This run uses the ASAP7 PDK with modified .lib files. The gates' delay, capacitance and power values were changed, so the results differ from those of the original ASAP7. The other PDK files (.lef, .gds, wire RC) are unchanged.

$ cat config.mk
export PLATFORM = asap7
export DESIGN_NAME = rk_job_scheduler
export DESIGN_NICKNAME = d
export VERILOG_FILES = /design/src/rtl/rk_job_scheduler.sv
export SDC_FILE = /design/constraint.sdc
export NUM_CORES = 1
export LEC_CHECK = 0
export ABC_AREA = 1
export BC_NLDM_LIB_FILES = /design/modified/asap7sc7p5t_AO_RVT_FF_nldm_211120.lib /design/modified/asap7sc7p5t_INVBUF_RVT_FF_nldm_220122.lib /design/modified/asap7sc7p5t_OA_RVT_FF_nldm_211120.lib /design/modified/asap7sc7p5t_SIMPLE_RVT_FF_nldm_211120.lib /design/modified/asap7sc7p5t_SEQ_RVT_FF_nldm_220123.lib
export BUFFER_PORTS_ARGS = -buffer_cell BUFx3_ASAP7_75t_R
export CORE_ASPECT_RATIO = 1.5
export CORE_MARGIN = 1.2
export CORE_UTILIZATION = 42
export CORNER = BC
export DETAILED_ROUTE_END_ITERATION = 16
export HOLD_SLACK_MARGIN = 10.0
export PLACE_DENSITY = 0.7
export REMOVE_ABC_BUFFERS = 1
export SLEW_MARGIN = 20
export SYNTH_ARGS = -nofsm -noshare
export SYNTH_HDL_FRONTEND = slang
export SYNTH_SLANG_ARGS = --single-unit
$ cat constraint.sdc
# times in ps, capacitances in fF
create_clock -name clk -period 210 [get_ports clk]
set_input_delay 10.5 -clock clk [delete_from_list [all_inputs] [get_ports clk]]
set_output_delay 10.5 -clock clk [all_outputs]
set_load 5 [all_outputs]
$ cat src/rtl/rk_job_scheduler.sv
// -----------------------------------------------------------------------------
// rk_job_scheduler
//
// Round-robin scheduler that shares a single RK step engine among R ODE-solve
// requesters. A job (x0, y0, h, step count) is accepted from one requester,
// the engine is started once per RK step with the current (x, y, h), the
// engine's y result is fed back, and x advances by h after every step. When
// the step count is exhausted (or the job aborts) the final y is returned
// tagged with the requester index.
//
// Ports
//   clk, rstn        clock; asynchronous active-low reset
//   i_req_valid[R]   per-requester job request
//   o_req_ready[R]   one-hot accept, asserted only in the GRANT cycle
//   i_req_x0/y0/h    R packed WIDTH-bit signed operands (requester r at [r*WIDTH +: WIDTH])
//   i_req_steps      R packed SW-bit step counts (requester r at [r*SW +: SW])
//   o_eng_start      one-cycle pulse: engine begins a step
//   o_eng_x/y/h      engine operands, stable from start until done
//   i_eng_done       one-cycle pulse: step complete, i_eng_y valid
//   o_rsp_valid      result available; id/y/err held until i_rsp_ready
//   o_rsp_id/y/err   requester index, final y, abort flag
//   o_busy           high in every state except IDLE
// -----------------------------------------------------------------------------
`timescale 1ns/1ps
module rk_job_scheduler #(
  parameter  int WIDTH    = 32,
  parameter  int R        = 4,
  parameter  int MAX_STEP = 1000,
  parameter  int TIMEOUT  = 4096,
  localparam int SW       = $clog2(MAX_STEP + 1),
  localparam int IDW      = (R > 1) ? $clog2(R) : 1
) (
  input  logic               clk,
  input  logic               rstn,
  input  logic [R-1:0]       i_req_valid,
  output logic [R-1:0]       o_req_ready,
  input  logic [R*WIDTH-1:0] i_req_x0,
  input  logic [R*WIDTH-1:0] i_req_y0,
  input  logic [R*WIDTH-1:0] i_req_h,
  input  logic [R*SW-1:0]    i_req_steps,
  output logic               o_eng_start,
  output logic [WIDTH-1:0]   o_eng_x,
  output logic [WIDTH-1:0]   o_eng_y,
  output logic [WIDTH-1:0]   o_eng_h,
  input  logic               i_eng_done,
  input  logic [WIDTH-1:0]   i_eng_y,
  output logic               o_rsp_valid,
  input  logic               i_rsp_ready,
  output logic [IDW-1:0]     o_rsp_id,
  output logic [WIDTH-1:0]   o_rsp_y,
  output logic               o_rsp_err,
  output logic               o_busy
);

  localparam int TW = $clog2(TIMEOUT + 1);

  typedef enum logic [2:0] {
    S_IDLE  = 3'd0,
    S_GRANT = 3'd1,
    S_START = 3'd2,
    S_WAIT  = 3'd3,
    S_RESP  = 3'd4
  } state_t;

  state_t r_state;
  state_t w_state_next;

  // Job context
  logic [WIDTH-1:0] r_x;
  logic [WIDTH-1:0] r_y;
  logic [WIDTH-1:0] r_h;
  logic [SW-1:0]    r_rem;
  logic [IDW-1:0]   r_id;
  logic [IDW-1:0]   r_rr;
  logic             r_err;
  logic [TW-1:0]    r_tmo;

  // Per-requester views of the packed request buses
  logic [WIDTH-1:0] w_x0    [R];
  logic [WIDTH-1:0] w_y0    [R];
  logic [WIDTH-1:0] w_h0    [R];
  logic [SW-1:0]    w_steps [R];

  genvar gi;
  generate
    for (gi = 0; gi < R; gi++) begin : g_unpack
      assign w_x0[gi]    = i_req_x0[gi*WIDTH +: WIDTH];
      assign w_y0[gi]    = i_req_y0[gi*WIDTH +: WIDTH];
      assign w_h0[gi]    = i_req_h[gi*WIDTH +: WIDTH];
      assign w_steps[gi] = i_req_steps[gi*SW +: SW];
    end
  endgenerate

  // ---------------------------------------------------------------------------
  // Round-robin pick: lowest valid index strictly above r_rr wins; if there is
  // none, wrap around to the lowest valid index at or below r_rr. The second
  // loop overrides the first so "above r_rr" always has priority.
  // ---------------------------------------------------------------------------
  logic           w_gnt_any;
  logic [IDW-1:0] w_gnt_idx;

  always_comb begin
    w_gnt_any = 1'b0;
    w_gnt_idx = '0;
    for (int i = R - 1; i >= 0; i--) begin
      if (i_req_valid[i] && (IDW'(i) <= r_rr)) begin
        w_gnt_any = 1'b1;
        w_gnt_idx = IDW'(i);
      end
    end
    for (int i = R - 1; i >= 0; i--) begin
      if (i_req_valid[i] && (IDW'(i) > r_rr)) begin
        w_gnt_any = 1'b1;
        w_gnt_idx = IDW'(i);
      end
    end
  end

  logic [WIDTH-1:0] w_sel_x0;
  logic [WIDTH-1:0] w_sel_y0;
  logic [WIDTH-1:0] w_sel_h;
  logic [SW-1:0]    w_sel_steps;
  logic             w_steps_zero;
  logic             w_steps_over;
  logic             w_last_step;
  logic             w_tmo_hit;

  assign w_sel_x0     = w_x0[w_gnt_idx];
  assign w_sel_y0     = w_y0[w_gnt_idx];
  assign w_sel_h      = w_h0[w_gnt_idx];
  assign w_sel_steps  = w_steps[w_gnt_idx];
  assign w_steps_zero = (w_sel_steps == '0);
  // The step field can encode values above MAX_STEP; such jobs are rejected.
  assign w_steps_over = (32'(w_sel_steps) > 32'(MAX_STEP));
  // r_rem counts steps still owed including the one in flight.
  assign w_last_step  = (r_rem == SW'(1));
  // WAIT lasts at most TIMEOUT cycles without a done pulse.
  assign w_tmo_hit    = (r_tmo == TW'(TIMEOUT - 1));

  // ---------------------------------------------------------------------------
  // FSM state register
  // ---------------------------------------------------------------------------
  always_ff @(posedge clk or negedge rstn) begin
    if (!rstn) begin
      r_state <= S_IDLE;
    end else begin
      r_state <= w_state_next;
    end
  end

  // ---------------------------------------------------------------------------
  // FSM next state and decoded outputs
  // ---------------------------------------------------------------------------
  always_comb begin
    w_state_next = r_state;
    o_req_ready  = '0;
    o_eng_start  = 1'b0;
    o_rsp_valid  = 1'b0;
    o_busy       = (r_state != S_IDLE);
    case (r_state)
      S_IDLE: begin
        if (|i_req_valid) begin
          w_state_next = S_GRANT;
        end
      end
      S_GRANT: begin
        // A requester may have dropped valid since IDLE; with nothing left to
        // grant, fall back to IDLE rather than accept a phantom job.
        if (w_gnt_any) begin
          o_req_ready[w_gnt_idx] = 1'b1;
          if (w_steps_zero || w_steps_over) begin
            w_state_next = S_RESP;
          end else begin
            w_state_next = S_START;
          end
        end else begin
          w_state_next = S_IDLE;
        end
      end
      S_START: begin
        o_eng_start  = 1'b1;
        w_state_next = S_WAIT;
      end
      S_WAIT: begin
        // A done arriving in the same cycle as the timeout still counts.
        if (i_eng_done) begin
          w_state_next = w_last_step ? S_RESP : S_START;
        end else if (w_tmo_hit) begin
          w_state_next = S_RESP;
        end
      end
      S_RESP: begin
        o_rsp_valid = 1'b1;
        if (i_rsp_ready) begin
          w_state_next = S_IDLE;
        end
      end
      default: begin
        w_state_next = S_IDLE;
      end
    endcase
  end

  // ---------------------------------------------------------------------------
  // Job context datapath
  // ---------------------------------------------------------------------------
  always_ff @(posedge clk or negedge rstn) begin
    if (!rstn) begin
      r_x   <= '0;
      r_y   <= '0;
      r_h   <= '0;
      r_rem <= '0;
      r_id  <= '0;
      r_rr  <= IDW'(R - 1);
      r_err <= 1'b0;
      r_tmo <= '0;
    end else begin
      case (r_state)
        S_GRANT: begin
          if (w_gnt_any) begin
            r_x   <= w_sel_x0;
            r_y   <= w_sel_y0;
            r_h   <= w_sel_h;
            r_rem <= w_sel_steps;
            r_id  <= w_gnt_idx;
            r_rr  <= w_gnt_idx;
            r_err <= w_steps_over;
          end
        end
        S_START: begin
          r_tmo <= '0;
        end
        S_WAIT: begin
          if (i_eng_done) begin
            r_y   <= i_eng_y;
            r_x   <= r_x + r_h;        // plain modular wrap, no saturation
            r_rem <= r_rem - 1'b1;
          end else begin
            r_tmo <= r_tmo + 1'b1;
            if (w_tmo_hit) begin
              r_err <= 1'b1;           // y keeps the last committed step
            end
          end
        end
        default: begin
        end
      endcase
    end
  end

  assign o_eng_x   = r_x;
  assign o_eng_y   = r_y;
  assign o_eng_h   = r_h;
  assign o_rsp_id  = r_id;
  assign o_rsp_y   = r_y;
  assign o_rsp_err = r_err;

endmodule
$ cat asap7_excerpts/config.mk
# Some lines of asap7/config.mk
# A value set with ?= is a default, which the design's own settings replace.
export DONT_USE_CELLS          = *x1p*_ASAP7* *xp*_ASAP7*
export DONT_USE_CELLS          += SDF* ICG*
export PLACE_DENSITY ?= 0.60
export MIN_ROUTING_LAYER       ?= M2
export MIN_CLK_ROUTING_LAYER   ?= M4
export MAX_ROUTING_LAYER       ?= M7
$ cat asap7_excerpts/tech.lef
# Some lines of asap7/lef/asap7_tech_1x_201209.lef
LAYER M1
  TYPE ROUTING ;
  DIRECTION VERTICAL ;
  PITCH 0.036 ;
  WIDTH 0.018 ;
END M1
LAYER M2
  TYPE ROUTING ;
  DIRECTION HORIZONTAL ;
  WIDTH 0.018 ;
  PITCH 0.045 0.036 ;
END M2
LAYER M3
  TYPE ROUTING ;
  DIRECTION VERTICAL ;
  PITCH 0.036 ;
  WIDTH 0.018 ;
END M3
LAYER M4
  TYPE ROUTING ;
  DIRECTION HORIZONTAL ;
  PITCH 0.048 ;
  WIDTH 0.024 ;
END M4
LAYER M5
  TYPE ROUTING ;
  DIRECTION VERTICAL ;
  PITCH 0.048 ;
  WIDTH 0.024 ;
END M5
LAYER M6
  TYPE ROUTING ;
  DIRECTION HORIZONTAL ;
  PITCH 0.064 ;
  WIDTH 0.032 ;
END M6
LAYER M7
  TYPE ROUTING ;
  DIRECTION VERTICAL ;
  PITCH 0.064 ;
  WIDTH 0.032 ;
  TYPE ROUTING ;
  DIRECTION VERTICAL ;
END M7
# Some lines of asap7/lef/asap7sc7p5t_28_R_1x_220121a.lef
SITE asap7sc7p5t
  CLASS CORE ;
  SIZE 0.054 BY 0.270 ;
END asap7sc7p5t
$ cat asap7_excerpts/setRC.tcl
# Some lines of asap7/setRC.tcl
# Resistance in kohm and capacitance in fF, per um of wire. Final timing uses extracted values instead.
set_layer_rc -layer M2 -resistance 4.62311E-02 -capacitance 1.84542E-01
set_layer_rc -layer M3 -resistance 3.63251E-02 -capacitance 1.53955E-01
set_layer_rc -layer M4 -resistance 2.03083E-02 -capacitance 1.89434E-01
set_layer_rc -layer M5 -resistance 1.93005E-02 -capacitance 1.71593E-01
set_layer_rc -layer M6 -resistance 1.18619E-02 -capacitance 1.76146E-01
set_layer_rc -layer M7 -resistance 1.25311E-02 -capacitance 1.47030E-01
set_wire_rc -signal -resistance 3.23151E-02 -capacitance 1.73323E-01
set_wire_rc -clock -resistance 5.13971E-02 -capacitance 1.44549E-01
$ cat asap7_excerpts/modified/cells.lib
/* Modified .lib (not the original ASAP7 values) */
/* An excerpt, not the whole library; the values are the modified ones that the flow read. It holds,
   for a selection of cell families, the type with the most total area after synthesis (run 1). It
   also covers part of the worst setup path after synthesis (run 1). Some of that path's arcs have
   their delay table, with only the index points near the path's slews and loads. Where several
   tables fit an arc's edges, the slowest sets its delay; tables that set no delay on this path are
   left out. The other tables are samples, cut to their first index points. Units and nominal
   conditions, the same in each file, are given once. Other cells, attributes and tables are
   omitted. */
/* /design/modified/asap7sc7p5t_AO_RVT_FF_nldm_211120.lib (modified) */
library (asap7sc7p5t_AO_RVT_FF_nldm_211120) {
  delay_model : table_lookup;
  capacitive_load_unit (1,ff);
  leakage_power_unit : "1pW";
  time_unit : "1ps";
  voltage_unit : "1V";
  input_threshold_pct_fall : 50;
  input_threshold_pct_rise : 50;
  nom_voltage : 0.77;
  output_threshold_pct_fall : 50;
  output_threshold_pct_rise : 50;
  slew_lower_threshold_pct_fall : 10;
  slew_lower_threshold_pct_rise : 10;
  slew_upper_threshold_pct_fall : 90;
  slew_upper_threshold_pct_rise : 90;
  lu_table_template (delay_template_7x7_x1) {
    variable_1 : input_net_transition;
    variable_2 : total_output_net_capacitance;
  }
  cell (AO21x1_ASAP7_75t_R) {
    area : 0.08748;
    leakage_power () {
      value : 109.9;
    }
    pin (Y) {
      direction : output;
      function : "(A1 * A2) + (B)";
      max_capacitance : 46.08;
      timing () {
        related_pin : "A1";
        timing_sense : positive_unate;
        timing_type : combinational;
        cell_rise (delay_template_7x7_x1) {
          index_1 ("5, 10");
          index_2 ("0.72, 1.44, 2.88");
          values ( \
            "13.6591, 16.1789, 20.6923", \
            "14.6317, 17.1556, 21.663" \
          );
        }
      }
    }
    pin (A1) {
      direction : input;
      capacitance : 0.719209;
      rise_capacitance : 0.719209;
      fall_capacitance : 0.709453;
    }
    pin (A2) {
      direction : input;
      capacitance : 0.735641;
      rise_capacitance : 0.735641;
      fall_capacitance : 0.735441;
    }
    pin (B) {
      direction : input;
      capacitance : 0.735977;
      rise_capacitance : 0.727109;
      fall_capacitance : 0.735977;
    }
  }
}
/* /design/modified/asap7sc7p5t_INVBUF_RVT_FF_nldm_220122.lib (modified) */
library (asap7sc7p5t_INVBUF_RVT_FF_nldm_211120) {
  lu_table_template (delay_template_7x7_x1) {
    variable_1 : input_net_transition;
    variable_2 : total_output_net_capacitance;
  }
  cell (BUFx2_ASAP7_75t_R) {
    area : 0.0729;
    leakage_power () {
      value : 120.03;
    }
    pin (Y) {
      direction : output;
      function : "A";
      max_capacitance : 92.16;
      timing () {
        related_pin : "A";
        timing_sense : positive_unate;
        timing_type : combinational;
        cell_rise (delay_template_7x7_x1) {
          index_1 ("5, 10");
          index_2 ("1.44, 2.88");
          values ( \
            "8.9831, 10.6021", \
            "10.0625, 11.6773" \
          );
        }
      }
    }
    pin (A) {
      direction : input;
      capacitance : 0.646287;
      rise_capacitance : 0.646287;
      fall_capacitance : 0.645911;
    }
  }
  cell (INVx1_ASAP7_75t_R) {
    area : 0.04374;
    leakage_power () {
      value : 37.8348;
    }
    pin (Y) {
      direction : output;
      function : "!A";
      max_capacitance : 46.08;
      timing () {
        related_pin : "A";
        timing_sense : negative_unate;
        timing_type : combinational;
        cell_fall (delay_template_7x7_x1) {
          index_1 ("10, 20, 40");
          index_2 ("1.44, 2.88, 5.76, 11.52");
          values ( \
            "8.01608, 11.4834, 18.1543, 31.5683", \
            "10.2618, 14.5025, 21.4617, 34.7798", \
            "13.1469, 18.8812, 27.5224, 41.316" \
          );
        }
      }
    }
    pin (A) {
      direction : input;
      capacitance : 0.711065;
      rise_capacitance : 0.711025;
      fall_capacitance : 0.711065;
    }
  }
}
/* /design/modified/asap7sc7p5t_OA_RVT_FF_nldm_211120.lib (modified) */
library (asap7sc7p5t_OA_RVT_FF_nldm_211120) {
  lu_table_template (delay_template_7x7_x1) {
    variable_1 : input_net_transition;
    variable_2 : total_output_net_capacitance;
  }
  cell (OAI21x1_ASAP7_75t_R) {
    area : 0.11664;
    leakage_power () {
      value : 132.783;
    }
    pin (Y) {
      direction : output;
      function : "(!A1 * !A2) + (!B)";
      max_capacitance : 46.08;
      timing () {
        related_pin : "A1";
        timing_sense : negative_unate;
        timing_type : combinational;
        cell_rise (delay_template_7x7_x1) {
          index_1 ("5, 10");
          index_2 ("0.72, 1.44, 2.88");
          values ( \
            "7.47162, 9.34924, 12.9821", \
            "8.94693, 10.7951, 14.439" \
          );
        }
      }
    }
    pin (A1) {
      direction : input;
      capacitance : 1.5614;
      rise_capacitance : 1.5614;
      fall_capacitance : 1.5434;
    }
    pin (A2) {
      direction : input;
      capacitance : 1.35944;
      rise_capacitance : 1.35779;
      fall_capacitance : 1.35944;
    }
    pin (B) {
      direction : input;
      capacitance : 1.7374;
      rise_capacitance : 1.73662;
      fall_capacitance : 1.7374;
    }
  }
}
/* /design/modified/asap7sc7p5t_SIMPLE_RVT_FF_nldm_211120.lib (modified) */
library (asap7sc7p5t_SIMPLE_RVT_FF_nldm_250407) {
  lu_table_template (delay_template_7x7) {
    variable_1 : input_net_transition;
    variable_2 : total_output_net_capacitance;
  }
  power_lut_template (power_template_7x7) {
    variable_1 : input_transition_time;
    variable_2 : total_output_net_capacitance;
  }
  cell (AND2x2_ASAP7_75t_R) {
    area : 0.08748;
    cell_leakage_power : 106.012;
    leakage_power () {
      value : 106.012;
    }
    pin (Y) {
      direction : output;
      function : "(A * B)";
      max_capacitance : 92.16;
      timing () {
        related_pin : "A";
        timing_sense : positive_unate;
        timing_type : combinational;
        cell_rise (delay_template_7x7) {
          index_1 ("5, 10, 20");
          index_2 ("1.44, 2.88");
          values ( \
            "8.79588, 10.302", \
            "9.38298, 10.8877", \
            "10.4308, 11.9434" \
          );
        }
      }
      internal_power () {
        related_pin : "B";
        rise_power (power_template_7x7) {
          index_1 ("5, 10");
          index_2 ("1.44, 2.88, 5.76");
          values ( \
            "0.571699, 0.59079, 0.609166", \
            "0.563055, 0.579742, 0.599977" \
          );
        }
      }
    }
    pin (A) {
      direction : input;
      capacitance : 0.508974;
      rise_capacitance : 0.508974;
      fall_capacitance : 0.498812;
    }
    pin (B) {
      direction : input;
      capacitance : 0.51931;
      rise_capacitance : 0.518525;
      fall_capacitance : 0.51931;
    }
  }
  cell (FAx1_ASAP7_75t_R) {
    area : 0.20412;
    pin (CON) {
      direction : output;
      function : "(!A * !B) + (!A * !CI) + (!B * !CI)";
      max_capacitance : 46.08;
      timing () {
        related_pin : "A";
        timing_sense : negative_unate;
        timing_type : combinational;
        when : "(B * !CI)";
        cell_rise (delay_template_7x7) {
          index_1 ("20, 40, 80");
          index_2 ("0.72, 1.44, 2.88");
          values ( \
            "18.9505, 22.9704, 30.9393", \
            "22.9371, 27.5529, 36.0098", \
            "28.6943, 34.2156, 44.1525" \
          );
        }
      }
    }
    pin (SN) {
      direction : output;
      function : "(A * B * !CI) + (A * !B * CI) + (!A * B * CI) + (!A * !B * !CI)";
      max_capacitance : 46.08;
    }
    pin (A) {
      direction : input;
      capacitance : 1.69592;
      rise_capacitance : 1.69592;
      fall_capacitance : 1.69436;
    }
    pin (B) {
      direction : input;
      capacitance : 1.86084;
      rise_capacitance : 1.85813;
      fall_capacitance : 1.86084;
    }
    pin (CI) {
      direction : input;
      capacitance : 1.37057;
      rise_capacitance : 1.3687;
      fall_capacitance : 1.37057;
    }
  }
  cell (MAJx2_ASAP7_75t_R) {
    area : 0.13122;
    cell_leakage_power : 308.452;
    leakage_power () {
      value : 308.452;
    }
    pin (Y) {
      direction : output;
      function : "(A * B) + (A * C) + (B * C)";
      max_capacitance : 92.16;
    }
    pin (A) {
      direction : input;
      capacitance : 0.547874;
      rise_capacitance : 0.547874;
      fall_capacitance : 0.54762;
    }
    pin (B) {
      direction : input;
      capacitance : 1.03808;
      rise_capacitance : 1.02891;
      fall_capacitance : 1.03808;
    }
    pin (C) {
      direction : input;
      capacitance : 0.89396;
      rise_capacitance : 0.891843;
      fall_capacitance : 0.89396;
    }
  }
  cell (NAND2x1_ASAP7_75t_R) {
    area : 0.08748;
    cell_leakage_power : 98.5808;
    leakage_power () {
      value : 98.5808;
    }
    pin (Y) {
      direction : output;
      function : "(!A) + (!B)";
      max_capacitance : 46.08;
      timing () {
        related_pin : "B";
        timing_sense : negative_unate;
        timing_type : combinational;
        cell_fall (delay_template_7x7) {
          index_1 ("5, 10, 20");
          index_2 ("0.72, 1.44, 2.88, 5.76");
          values ( \
            "3.09857, 4.03188, 5.83574, 9.39461", \
            "3.79091, 4.90858, 6.7505, 10.3181", \
            "4.59115, 6.07479, 8.43252, 12.1849" \
          );
        }
      }
      internal_power () {
        related_pin : "B";
        rise_power (power_template_7x7) {
          index_1 ("5, 10");
          index_2 ("0.72, 1.44");
          values ( \
            "0.264172, 0.288825", \
            "0.24094, 0.26233" \
          );
        }
      }
    }
    pin (A) {
      direction : input;
      capacitance : 1.21925;
      rise_capacitance : 1.21925;
      fall_capacitance : 1.1812;
    }
    pin (B) {
      direction : input;
      capacitance : 1.22102;
      rise_capacitance : 1.2192;
      fall_capacitance : 1.22102;
    }
  }
  cell (NAND3x1_ASAP7_75t_R) {
    area : 0.16038;
    pin (Y) {
      direction : output;
      function : "(!A) + (!B) + (!C)";
      max_capacitance : 46.08;
      timing () {
        related_pin : "B";
        timing_sense : negative_unate;
        timing_type : combinational;
        cell_fall (delay_template_7x7) {
          index_1 ("10, 20, 40");
          index_2 ("2.88, 5.76, 11.52");
          values ( \
            "7.26315, 10.7383, 17.6459", \
            "8.41038, 12.0387, 18.9621", \
            "10.0394, 14.2262, 21.5587" \
          );
        }
      }
    }
    pin (A) {
      direction : input;
      capacitance : 1.60537;
      rise_capacitance : 1.60039;
      fall_capacitance : 1.60537;
    }
    pin (B) {
      direction : input;
      capacitance : 1.56161;
      rise_capacitance : 1.56161;
      fall_capacitance : 1.5109;
    }
    pin (C) {
      direction : input;
      capacitance : 1.50675;
      rise_capacitance : 1.50675;
      fall_capacitance : 1.45059;
    }
  }
  cell (NOR2x1_ASAP7_75t_R) {
    area : 0.08748;
    cell_leakage_power : 63.7633;
    leakage_power () {
      value : 63.7633;
    }
    pin (Y) {
      direction : output;
      function : "(!A * !B)";
      max_capacitance : 46.08;
      timing () {
        related_pin : "A";
        timing_sense : negative_unate;
        timing_type : combinational;
        cell_rise (delay_template_7x7) {
          index_1 ("5, 10");
          index_2 ("0.72, 1.44, 2.88");
          values ( \
            "6.31528, 8.07355, 11.5125", \
            "7.44964, 9.26403, 12.7202" \
          );
        }
      }
    }
    pin (A) {
      direction : input;
      capacitance : 1.07855;
      rise_capacitance : 1.04222;
      fall_capacitance : 1.07855;
    }
    pin (B) {
      direction : input;
      capacitance : 1.09315;
      rise_capacitance : 1.09315;
      fall_capacitance : 1.09121;
    }
  }
  cell (OR2x2_ASAP7_75t_R) {
    area : 0.08748;
    cell_leakage_power : 193.306;
    leakage_power () {
      value : 193.306;
    }
    pin (Y) {
      direction : output;
      function : "(A) + (B)";
      max_capacitance : 92.16;
      timing () {
        related_pin : "A";
        timing_sense : positive_unate;
        timing_type : combinational;
        cell_rise (delay_template_7x7) {
          index_1 ("5, 10");
          index_2 ("1.44, 2.88, 5.76");
          values ( \
            "9.42724, 10.9817, 13.7221", \
            "10.4573, 12.0078, 14.7532" \
          );
        }
      }
    }
    pin (A) {
      direction : input;
      capacitance : 0.614307;
      rise_capacitance : 0.600817;
      fall_capacitance : 0.614307;
    }
    pin (B) {
      direction : input;
      capacitance : 0.612085;
      rise_capacitance : 0.612085;
      fall_capacitance : 0.611474;
    }
  }
  cell (TIEHIx1_ASAP7_75t_R) {
    area : 0.04374;
    cell_leakage_power : 1.88536;
    leakage_power () {
      value : 1.88536;
    }
    pin (H) {
      direction : output;
      function : "1";
    }
  }
  cell (XOR2x2_ASAP7_75t_R) {
    area : 0.16038;
    cell_leakage_power : 233.426;
    leakage_power () {
      value : 233.426;
    }
    pin (Y) {
      direction : output;
      function : "(A * !B) + (!A * B)";
      max_capacitance : 92.16;
      timing () {
        related_pin : "A";
        timing_sense : non_unate;
        timing_type : combinational;
        cell_rise (delay_template_7x7) {
          index_1 ("5, 10");
          index_2 ("1.44, 2.88");
          values ( \
            "18.0726, 20.0952", \
            "19.2206, 21.2465" \
          );
        }
      }
    }
    pin (A) {
      direction : input;
      capacitance : 1.09541;
      rise_capacitance : 1.01059;
      fall_capacitance : 1.09541;
    }
    pin (B) {
      direction : input;
      capacitance : 1.18991;
      rise_capacitance : 1.18991;
      fall_capacitance : 1.18272;
    }
  }
}
/* /design/modified/asap7sc7p5t_SEQ_RVT_FF_nldm_220123.lib (modified) */
library (asap7sc7p5t_SEQ_RVT_FF_nldm_220123) {
  lu_table_template (delay_template_7x7) {
    variable_1 : input_net_transition;
    variable_2 : total_output_net_capacitance;
  }
  power_lut_template (passive_power_template_7x1) {
    variable_1 : input_transition_time;
  }
  cell (DFFASRHQNx1_ASAP7_75t_R) {
    area : 0.37908;
    leakage_power () {
      value : 348.928;
    }
    pin (QN) {
      direction : output;
      function : "IQN";
      max_capacitance : 46.08;
      timing () {
        related_pin : "CLK";
        timing_sense : non_unate;
        timing_type : rising_edge;
        cell_rise (delay_template_7x7) {
          index_1 ("5, 10");
          index_2 ("2.88, 5.76, 11.52");
          values ( \
            "36.1182, 43.6671, 56.5082", \
            "37.3101, 44.8573, 57.7273" \
          );
        }
      }
    }
    pin (CLK) {
      direction : input;
      capacitance : 0.412585;
      rise_capacitance : 0.412585;
      fall_capacitance : 0.412426;
      internal_power () {
        when : "(!D * !RESETN * !SETN * !QN)";
        rise_power (passive_power_template_7x1) {
          index_1 ("5, 10");
          values ( \
            "0.344535, 0.33955" \
          );
        }
      }
    }
    pin (D) {
      direction : input;
      capacitance : 0.511212;
      rise_capacitance : 0.511212;
      fall_capacitance : 0.508819;
    }
    pin (RESETN) {
      direction : input;
      capacitance : 0.658385;
      rise_capacitance : 0.658385;
      fall_capacitance : 0.656248;
    }
    pin (SETN) {
      direction : input;
      capacitance : 0.954857;
      rise_capacitance : 0.95293;
      fall_capacitance : 0.954857;
    }
    ff (IQN,IQNN) {
      clear : "!SETN";
      clocked_on : "CLK";
      next_state : "!D";
      preset : "!RESETN";
    }
  }
}
The following results are with the modified .lib, not the original.
=== Word level (Yosys, flattened, before mapping) ===
Cells that the tools add are included.

* Register bits after elaboration: 127
* Output and inout bits: 138
* Input bits: 464
* Word-level logic and storage cells: 110

* Eq/ne operators: 13
* Reductions and logical operators: 19
* Add/sub/neg operators: 3
* Bitwise gates (word level): 1
* Mux-type cells: 55
* $lt $le $gt $ge: 10

{| class="wikitable"
|+ Operator list
! kind !! number
|-
| $mux W32 || 10
|-
| $bmux W32 S2 || 3
|-
| $pmux W32 S2 || 2
|-
| $mux W10 || 4
|-
| $add A32 B32 Y32 || 1
|-
| $pmux W13 S2 || 1
|-
| $mux W3 || 7
|-
| $bmux W10 S2 || 1
|-
| $pmux W10 S2 || 1
|-
| $pmux W3 S5 || 1
|-
| $mux W2 || 7
|-
| $add A13 B1 Y13 const B || 1
|-
| $eq A13 B12 Y1 const B || 1
|-
| $mux W1 || 13
|-
| $mux W13 || 1
|-
| $ne A2 B2 Y1 const B || 6
|-
| $eq A10 B1 Y1 const B || 1
|-
| $gt A10 B10 Y1 const B || 1
|-
| $logic_not A10 Y1 || 1
|-
| $sub A10 B1 Y10 const B || 1
|-
| $mux W4 || 2
|-
| $logic_and A1 B1 Y1 || 7
|-
| $eq A3 B2 Y1 const B || 2
|-
| $reduce_and A3 Y1 || 2
|-
| other kinds (20) || 24
|}

=== Logic depth before layout (Yosys ltp) ===
Gate-level depths: netlist (run 1).

* Word-level depth: 18
* Mapped depth: 18

=== Least setup slack after synthesis (run 1) ===
No wires, ideal clock.

* Path type: flip-flop to flip-flop
* From: register r_x[1], in the netlist o_eng_x[1]
* To: register r_x[30], in the netlist o_eng_x[30]
* Setup slack: -1.0 ps
* Setup time: 11.2 ps
* Stages on the path, launching flop included: 18
* Buffers on the path: 0
* Data arrival time: 199.7 ps
* Data required time: 198.8 ps
* Cell sequence: DFFASRHQNx1 > INVx1 > FAx1 > INVx1 > NAND3x1 > NAND3x1 > NAND2x1 > NAND2x1 > NAND2x1 > NAND2x1 > NAND2x1 > NAND2x1 > NAND2x1 > NAND2x1 > NAND2x1 > NAND3x1 > NAND2x1 > AND2x2

* Longest elaborated chain between the ends: 3

{| class="wikitable"
|+ RTL lines
! what !! line !! text
|-
| start, declared || 69 || <nowiki>logic [WIDTH-1:0] r_x;</nowiki>
|-
| start signal, assigned || 221 || <nowiki>r_x <= w_sel_x0;</nowiki>
|-
| start signal, assigned || 236 || <nowiki>r_x <= r_x + r_h;</nowiki>
|-
| $add A32 B32 Y32 || 236 ||
|-
| $mux W32 || 234 || <nowiki>if (i_eng_done) begin</nowiki>
|-
| $pmux W32 S2 || 218 || <nowiki>case (r_state)</nowiki>
|}

Every way passes these cells. The select of a mux whose other input is x is not followed.
A chain may end at the register's enable or synchronous reset.

=== Worst setup path in the final report (run 1) ===
* From: register r_rr[0]
* To: register r_state[2]

* Longest elaborated chain between the ends: 18

{| class="wikitable"
|+ RTL lines
! what !! line !! text
|-
| start, declared || 74 || <nowiki>logic [IDW-1:0] r_rr;</nowiki>
|-
| start signal, assigned || 214 || <nowiki>r_rr <= IDW'(R - 1);</nowiki>
|-
| start signal, assigned || 226 || <nowiki>r_rr <= w_gnt_idx;</nowiki>
|-
| $le A2 B2 Y1 || 106 || <nowiki>if (i_req_valid[i] && (IDW'(i) <= r_rr)) begin</nowiki>
|-
| $logic_and A1 B1 Y1 || 106 ||
|-
| $mux W2 (4 in a row) || 106 ||
|-
| $mux W2 (3 in a row) || 112 || <nowiki>if (i_req_valid[i] && (IDW'(i) > r_rr)) begin</nowiki>
|-
| $not A2 Y3 (implied by the code) || 131 || <nowiki>assign w_sel_steps = w_steps[w_gnt_idx];</nowiki>
|-
| $bmux W10 S2 || 131 ||
|-
| $mux W10 (implied by the code) (2 in a row) || 131 ||
|-
| $gt A10 B10 Y1 or $logic_not A10 Y1 (tied branches) || 134, 132 ||
|-
| $logic_or A1 B1 Y1 || 171 || <nowiki>if (w_steps_zero || w_steps_over) begin</nowiki>
|-
| $mux W3 || 171 ||
|-
| $mux W3 * || 169 || <nowiki>if (w_gnt_any) begin</nowiki>
|-
| $pmux W3 S5 * || 160 || <nowiki>case (r_state)</nowiki>
|-
| end signal, assigned || 147 || <nowiki>r_state <= w_state_next;</nowiki>
|-
| end, declared || 65 || <nowiki>state_t r_state;</nowiki>
|}

Mark *: on every way between the ends. The rest lies on a longest branch, timed or not. The select of a mux whose other input is x is not followed.

=== Use of the excerpt's cells after synthesis (run 1) ===
{| class="wikitable"
|+ Cells by type
! library cell !! number !! area (um^2)
|-
| DFFASRHQNx1 || 127 || 48.143
|-
| NAND2x1 || 415 || 36.304
|-
| AND2x2 || 135 || 11.810
|-
| NAND3x1 || 72 || 11.547
|-
| AO21x1 || 125 || 10.935
|-
| INVx1 || 198 || 8.661
|-
| OAI21x1 || 68 || 7.932
|-
| BUFx2 || 94 || 6.853
|-
| XOR2x2 || 34 || 5.453
|-
| NOR2x1 || 46 || 4.024
|-
| OR2x2 || 40 || 3.499
|-
| MAJx2 || 9 || 1.181
|-
| FAx1 || 1 || 0.204
|-
| TIEHIx1 || 1 || 0.044
|-
| other types (24) || 389 || 43.361
|-
| all cells || 1754 || 199.950
|}

=== Worst setup path after synthesis (run 1), arc by arc ===
No wires, ideal clock.

* Path type: flip-flop to flip-flop
* Launch clock arrival: 0.0 ps

{| class="wikitable"
|+ Arc by arc
! library cell !! pins !! edge in and out !! input slew (ps) !! output load (fF) !! arc delay (ps) !! arrival at the output (ps)
|-
| DFFASRHQNx1 || CLK->QN || rise->rise || 0.0 || 3.49 || 36.5 || 36.5
|-
| INVx1 || A->Y || rise->fall || 24.1 || 7.47 || 26.7 || 63.2
|-
| FAx1 || A->CON || fall->rise || 40.2 || 0.71 || 22.9 || 86.1
|-
| INVx1 || A->Y || rise->fall || 33.3 || 2.63 || 16.5 || 102.7
|-
| NAND3x1 || C->Y || fall->rise || 20.5 || 2.78 || 13.3 || 116.0
|-
| NAND3x1 || B->Y || rise->fall || 17.1 || 3.15 || 8.4 || 124.4
|-
| NAND2x1 || B->Y || fall->rise || 12.9 || 1.22 || 6.1 || 130.6
|-
| NAND2x1 || B->Y || rise->fall || 7.5 || 3.54 || 7.1 || 137.7
|-
| NAND2x1 || B->Y || fall->rise || 11.4 || 1.22 || 5.9 || 143.5
|-
| NAND2x1 || B->Y || rise->fall || 7.5 || 3.58 || 7.2 || 150.7
|-
| NAND2x1 || B->Y || fall->rise || 11.5 || 1.81 || 6.9 || 157.6
|-
| NAND2x1 || B->Y || rise->fall || 9.6 || 2.94 || 6.7 || 164.4
|-
| NAND2x1 || B->Y || fall->rise || 9.9 || 2.82 || 8.4 || 172.8
|-
| NAND2x1 || B->Y || rise->fall || 13.2 || 1.22 || 4.9 || 177.7
|-
| NAND2x1 || B->Y || fall->rise || 6.2 || 1.60 || 5.6 || 183.2
|-
| NAND3x1 || A->Y || rise->fall || 9.2 || 1.22 || 4.6 || 187.8
|-
| NAND2x1 || B->Y || fall->rise || 8.5 || 0.51 || 4.1 || 191.9
|-
| AND2x2 || A->Y || rise->rise || 4.9 || 0.51 || 7.8 || 199.7
|}

* Data arrival time: 199.7 ps
* Data required time: 198.8 ps
* Setup slack: -1.0 ps

The following results are with the modified .lib, not the original.
==> impl_metrics.ini, run 1 <==
[status]
outcome = finished with violations
violations = setup timing

[power_and_ir_drop]
power_frac_seq = 0.144
p_leak_uw = 0.298
p_per_area_nw_per_um2 = 42600
clkPwrFrac = 0.077
p_int_uw = 6540
switching_share = 0.535
comb_power_share = 0.779
vdd_ir_drop_max_mv = 14.4
power_uw = 14100
switching_power_uw = 7530

[clock_tree]
clockRootBuffer = BUFx8
cts_tree = done
cts_buffer_depth = 2
htree_levels = 4
cts.sinks = 127
clkLatencyLatePin_ps = 44
cts_made_buffers = 17
cts.clk_slew.worst_paths_ps = 7

[drt]
post-route-drc-count = 0
drt_pre_antenna_iters = 4
via_per_inst = 6.74
vias = 23000
drtIter0Drc = 533
wl_mm = 8.05
drt-wirelength-per-cell_um = 2.35
ant_nets = 0

[floorplanning]
io_pins = 602
die_area_um2 = 589
fp.coreArea_um2 = 470
start_util = 0.425
row_count = 98
fp.dieW_um = 20.2
fp.dieH_um = 29.1

[timing]
max_freq_ghz = 4.61
maxSlewHeadroom = 0.386
setup-tns-final_ps = -28.8
setup-violations-final = 13
fin_crit_sh = 1.03
slew_viol_final = 0
finClkSkew_ps = 5.40
rsz0062_at_grt = yes
hold_violations = 0
worstMarginPinSlew_ps = 196
finalCriticalPeriod_ps = 217
setup_slack_ps = -7.05

[logic_synthesis]
ys_ff_latch = 127
synth_cell_types = 38
synthArstFlopShare = 1.00
synth_cells = 1754
netlist_area_um2 = 200
avgSynthCellArea_um2 = 0.114
ys_warn_count = 1
ys_seq_area_frac = 0.241
synth_flop_cell = DFFASRHQNx1

[hold_path]
hold_class = input pin to asynchronous set/reset pin

[layout]
layout.nets = 3677
nFillCells = 2080
finalNonFillerCells = 3420
diodes = 0
final_cell_mix = 695 x BUFx2, 695 x BUFx3, 412 x NAND2x1
final_area_um2 = 330
drive_gt1_frac = 0.563
multi_input_area_um2 = 133
area_growth_pct = 65.3
regArea_um2 = 48.1

[critical_path]
endpoint_kind = flip-flop
crit_arrival_ps = 248
worstPathRequired_ps = 241
crit_path_start_kind = flip-flop
critPathMaxFanout = 21
path_class = flip-flop to flip-flop

[grt]
grt_use_total = 0.147
grt_max_degree = 59
grt_pass1_wl_mm = 11.0
grt_overflow_total = 0
grt_pass1_vias = 20900

[flow_run]
cap_violations = 0

[placement]
placed_cells = 2624
numPortBuffers = 601
post_dp_cell_area_um2 = 262
dp_hpwl_mm = 5.49
gp_congestion = 0.609
stage by stage:
step / util / setup slack [ps] / hold slack (ps)
5_1_grt: 0.703 / -8.37 / 9.51
3_3_place_gp: 0.556 / 1.11 / 23.3
2_1_floorplan: - / -365 / -9.62
6_report: 0.703 / -7.05 / 5.27
3_5_place_dp: 0.556 / 4.44 / 22.8
4_1_cts: 0.656 / -1.63 / -6.13
logic make-up (layout without fill, tap and decap cells):
family,Yosys count,count (layout),synth area share
xor+xnor,38,38,0.0305
compound gates,421,421,0.233
buf+inv,339,1682,0.102
fa+ha+maj,10,10,0.00693
simple gates,818,819,0.387
other cells,1,127,0.000219
flops,127,127,0.241
Yosys cell counts (all sizes together), types with 34 or more instances:
library cell	instances	area [um^2]
OA21	69	7.04
XOR2	34	5.45
AO21	125	10.9
BUF	138	11.5
DFFASRHQN	127	48.1
AO32	48	5.60
NAND2	418	36.7
OR2	40	3.50
NAND3	72	11.5
OAI22	38	5.54
AND3	87	7.73
OAI21	68	7.93
NOR2	47	4.17
AND2	136	12.0
INV	201	8.86
state kept, by name, summed over array words and instances, names as in the netlist:
name	count
r_rem	10
o_eng_y	32
o_eng_h	32
r_state	3
o_rsp_id	2
r_tmo	13
r_rr	2
o_eng_x	32
o_rsp_err	1
timing repair:
| item | 4_1_cts | 5_1_grt |
|---|---|---|
| setup buffers | 2 | 62 |
| hold endpoints to repair | 189 | 60 |
| resized for setup | 3 | 82 |
| pin swaps | 2 | 47 |
| hold buffers | 533 | 176 |
| endpoints found under the setup margin | 5 | 91 |
| cloned | 1 | 2 |
final timing paths:
check	start	endpoint	slack, ps	cells past startpoint
setup / recovery	r_rr[0]	r_state[2]	-7	15
hold / removal	rstn	r_tmo[8]	5	5
setup reg to reg	r_rr[0]	r_state[2]	-7	15
hold reg to reg	o_eng_y[19]	o_eng_y[19]	33	1
max in group asynchronous	rstn	r_rr[0]	142	5
min in group clk	i_req_y0[16]	o_eng_y[16]	10	6
area by class of cell:
type | instances | area share
inverter | 201 | 0.0274
clock buffer | 26 | 0.0215
tap | 196 | 0.0173
timing repair buffer | 1450 | 0.368
tie | 127 | 0.0168
sequential | 127 | 0.146
clock inverter | 5 | 0.00124
multi-input combinational | 1288 | 0.402
critical path, cell delays in order (launching register included):
cell and delay [ps]:
DFFASRHQNx1 40, NAND2x1 9, OR2x2 14, BUFx3 11, BUFx4f 13, NAND3x1 24, NAND3x2 6, NAND2x1 8
AND2x2 10, NAND2x1 4, NOR2x1 8, NAND2x1 8, NAND2x1 7, NAND2x1 4, NAND2x1 4, AND2x2 8
routing by layer:
layer / wire, um / track usage
M2: 2490 / 0.296
M3: 4010 / 0.309
M4: 1190 / 0.0672
M5: 359 / 0.0402
M6: 3 / 0
M7: 3 / 0
power groups by stage:
stage	logic, uW	clock network, uW	registers (uW)
2_1_floorplan	7530	0	1970
3_5_place_dp	9570	0	2030
5_1_grt	11300	1120	2050
6_report	11000	1080	2030
3_3_place_gp	9510	0	2030
4_1_cts	10300	1090	2020
No activity file was read; power rests on OpenSTA's default activity.
==> inputs of run 2 (changes only) <==
CORE_ASPECT_RATIO = 1.4   (was 1.5)
CORE_UTILIZATION = 50   (was 42)
HOLD_SLACK_MARGIN = 15.0   (was 10.0)
PLACE_DENSITY = 0.81   (was 0.7)
The following results are with the modified .lib, not the original.
==> impl_metrics.ini, run 2 (synthesized netlist as in run 1, its figures left out) <==
[status]
outcome = finished with violations
violations = setup timing

[timing]
rsz0062_at_grt = yes
worstMarginPinSlew_ps = 221
setup_slack_ps = -11.9
maxSlewHeadroom = 0.310
setup-violations-final = 61
finalCriticalPeriod_ps = 222
fin_crit_sh = 1.06
max_freq_ghz = 4.51
hold_violations = 0
finClkSkew_ps = 5.11
slew_viol_final = 0

[critical_path]
timing.rr.start = r_rr[1]
endpoint_kind = flip-flop
worstPathRequired_ps = 241
crit_path_start_kind = flip-flop
critical-path-top-delay-family = simple AND/OR/NAND/NOR gates
crit_buf_inv = 4
r2r_cells = 16
crit_arrival_ps = 253
reg2reg_slack_ps = -12
critical_path.cell_chain = BUFx3, NOR2x2, NAND2x1, NAND2x1, NAND2x1, NAND2x2, NAND2x2, BUFx6f, BUFx12f, OA21x2, OA21x2, OAI21x1, NAND2x1, NAND2x1, NAND2x1, BUFx3
slowest_stage = DFFASRHQNx1
crit_cells = 16
path_class = flip-flop to flip-flop
reg2reg_to = o_eng_x[10]
critPathMaxFanout = 13
slowest_delay_ps = 37
crit_path_frequent_cell = NAND2x1

[clock_tree]
clkLatencyLatePin_ps = 45
cts_buffer_depth = 2
cts_tree = done
htree_levels = 4
cts.clk_slew.worst_paths_ps = 7
cts.sinks = 127
clockRootBuffer = BUFx8
cts_made_buffers = 17

[layout]
final_cell_mix = 991 x BUFx2, 696 x BUFx3, 410 x NAND2x1
drive_gt1_frac = 0.601
layout.nets = 3989
area_growth_pct = 77.0
nFillCells = 966
multi_input_area_um2 = 133
final_common_cell = BUFx2
regArea_um2 = 48.1
finalNonFillerCells = 3710
fin_util = 0.894
diodes = 0
final_area_um2 = 354

[power_and_ir_drop]
clkPwrFrac = 0.071
switching_share = 0.558
power_frac_seq = 0.141
power_uw = 14900
vdd_ir_drop_max_mv = 13.2
switching_power_uw = 8330
p_int_uw = 6600
p_leak_uw = 0.320
p_per_area_nw_per_um2 = 42200
comb_power_share = 0.788

[placement]
post_dp_cell_area_um2 = 260
gp_congestion = 0.606
numPortBuffers = 601
dp_hpwl_mm = 5.41
placed_cells = 2597

[grt]
grt_pass1_wl_mm = 11.6
grt_pass1_vias = 21500
grt_use_total = 0.185
grt_overflow_total = 0
grt_max_degree = 65

[drt]
vias = 28600
drt_pre_antenna_iters = 5
wl_mm = 11.3
via_per_inst = 7.70
post-route-drc-count = 0
drtIter0Drc = 941
ant_nets = 0
drt-wirelength-per-cell_um = 3.05

[floorplanning]
io_pins = 602
fp.dieH_um = 26.1
die_area_um2 = 503
fp.coreArea_um2 = 396
row_count = 87
fp.dieW_um = 19.3
start_util = 0.505

[hold_path]
whs_endpoint = r_state[2]
hold_class = input pin to flip-flop
min_from = i_req_steps[9]
hold_depth = 10

[flow_run]
cap_violations = 0
-- run 2: worst max-delay path by stage --
stage                          start              to
after floorplan           r_state[1]      o_eng_x[8]
after global placement       r_rr[1]     o_eng_x[17]
after detailed placement     r_rr[1]      o_eng_h[2]
after CTS                    r_rr[0]  o_req_ready[3]
after global routing         r_rr[1]      o_eng_x[5]
final                        r_rr[1]     o_eng_x[10]
-- run 2: what timing repair did --
action	in CTS	in global routing
pin swaps	1	83
endpoints found under the hold margin	232	87
hold buffers	528	499
setup buffers	5	71
resized for setup	4	105
setup endpoints to repair	3	74
gates cloned	0	12
-- run 2: metal layers --
metal  up-vias  wire, um  global-route usage
M7           -        27                   0
M6          10        35                   0
M5          51      1090              0.0677
M4        1087      2350              0.0879
M3        4399      5190               0.390
M2       13800      2630               0.357
M1        9176         -                   -
-- run 2: layout make-up --
type	count	share of cell area
clock inverters	6	0.00132
clock buffers	25	0.0191
tie cells	127	0.0157
flip-flops and latches	127	0.136
inverters	201	0.0254
repair buffers	1761	0.412
well taps	174	0.0143
multi-input cells	1289	0.376
-- run 2: worst register-to-register path, delay by kind of cell (launching register included) --
kind | cells | stage delay, ps
flip-flops | 1 | 37
AO/OA/AOI/OAI | 3 | 46
AND/OR/NAND/NOR | 9 | 67
buffers and inverters | 4 | 60
-- run 2: power groups by stage --
stage	combinational [uW]	sequential, uW	clock [uW]
final	11800	2110	1060
after global routing	11900	2110	1080
after CTS	10300	2030	1040
after detailed placement	9520	2030	0
after global placement	9450	2020	0
after floorplan	7530	1970	0
-- run 2: stage by stage --
step / setup TNS, ps / hold WS [ps] / setup slack, ps
global route: -459 / 14.8 / -14.9
finish: -305 / 15.8 / -11.9
floorplan: -30064 / -9.62 / -365
global placement: 0 / 23.6 / 10.2
CTS: -4.11 / -12.7 / -2.16
detailed placement: 0 / 23.5 / 7.38
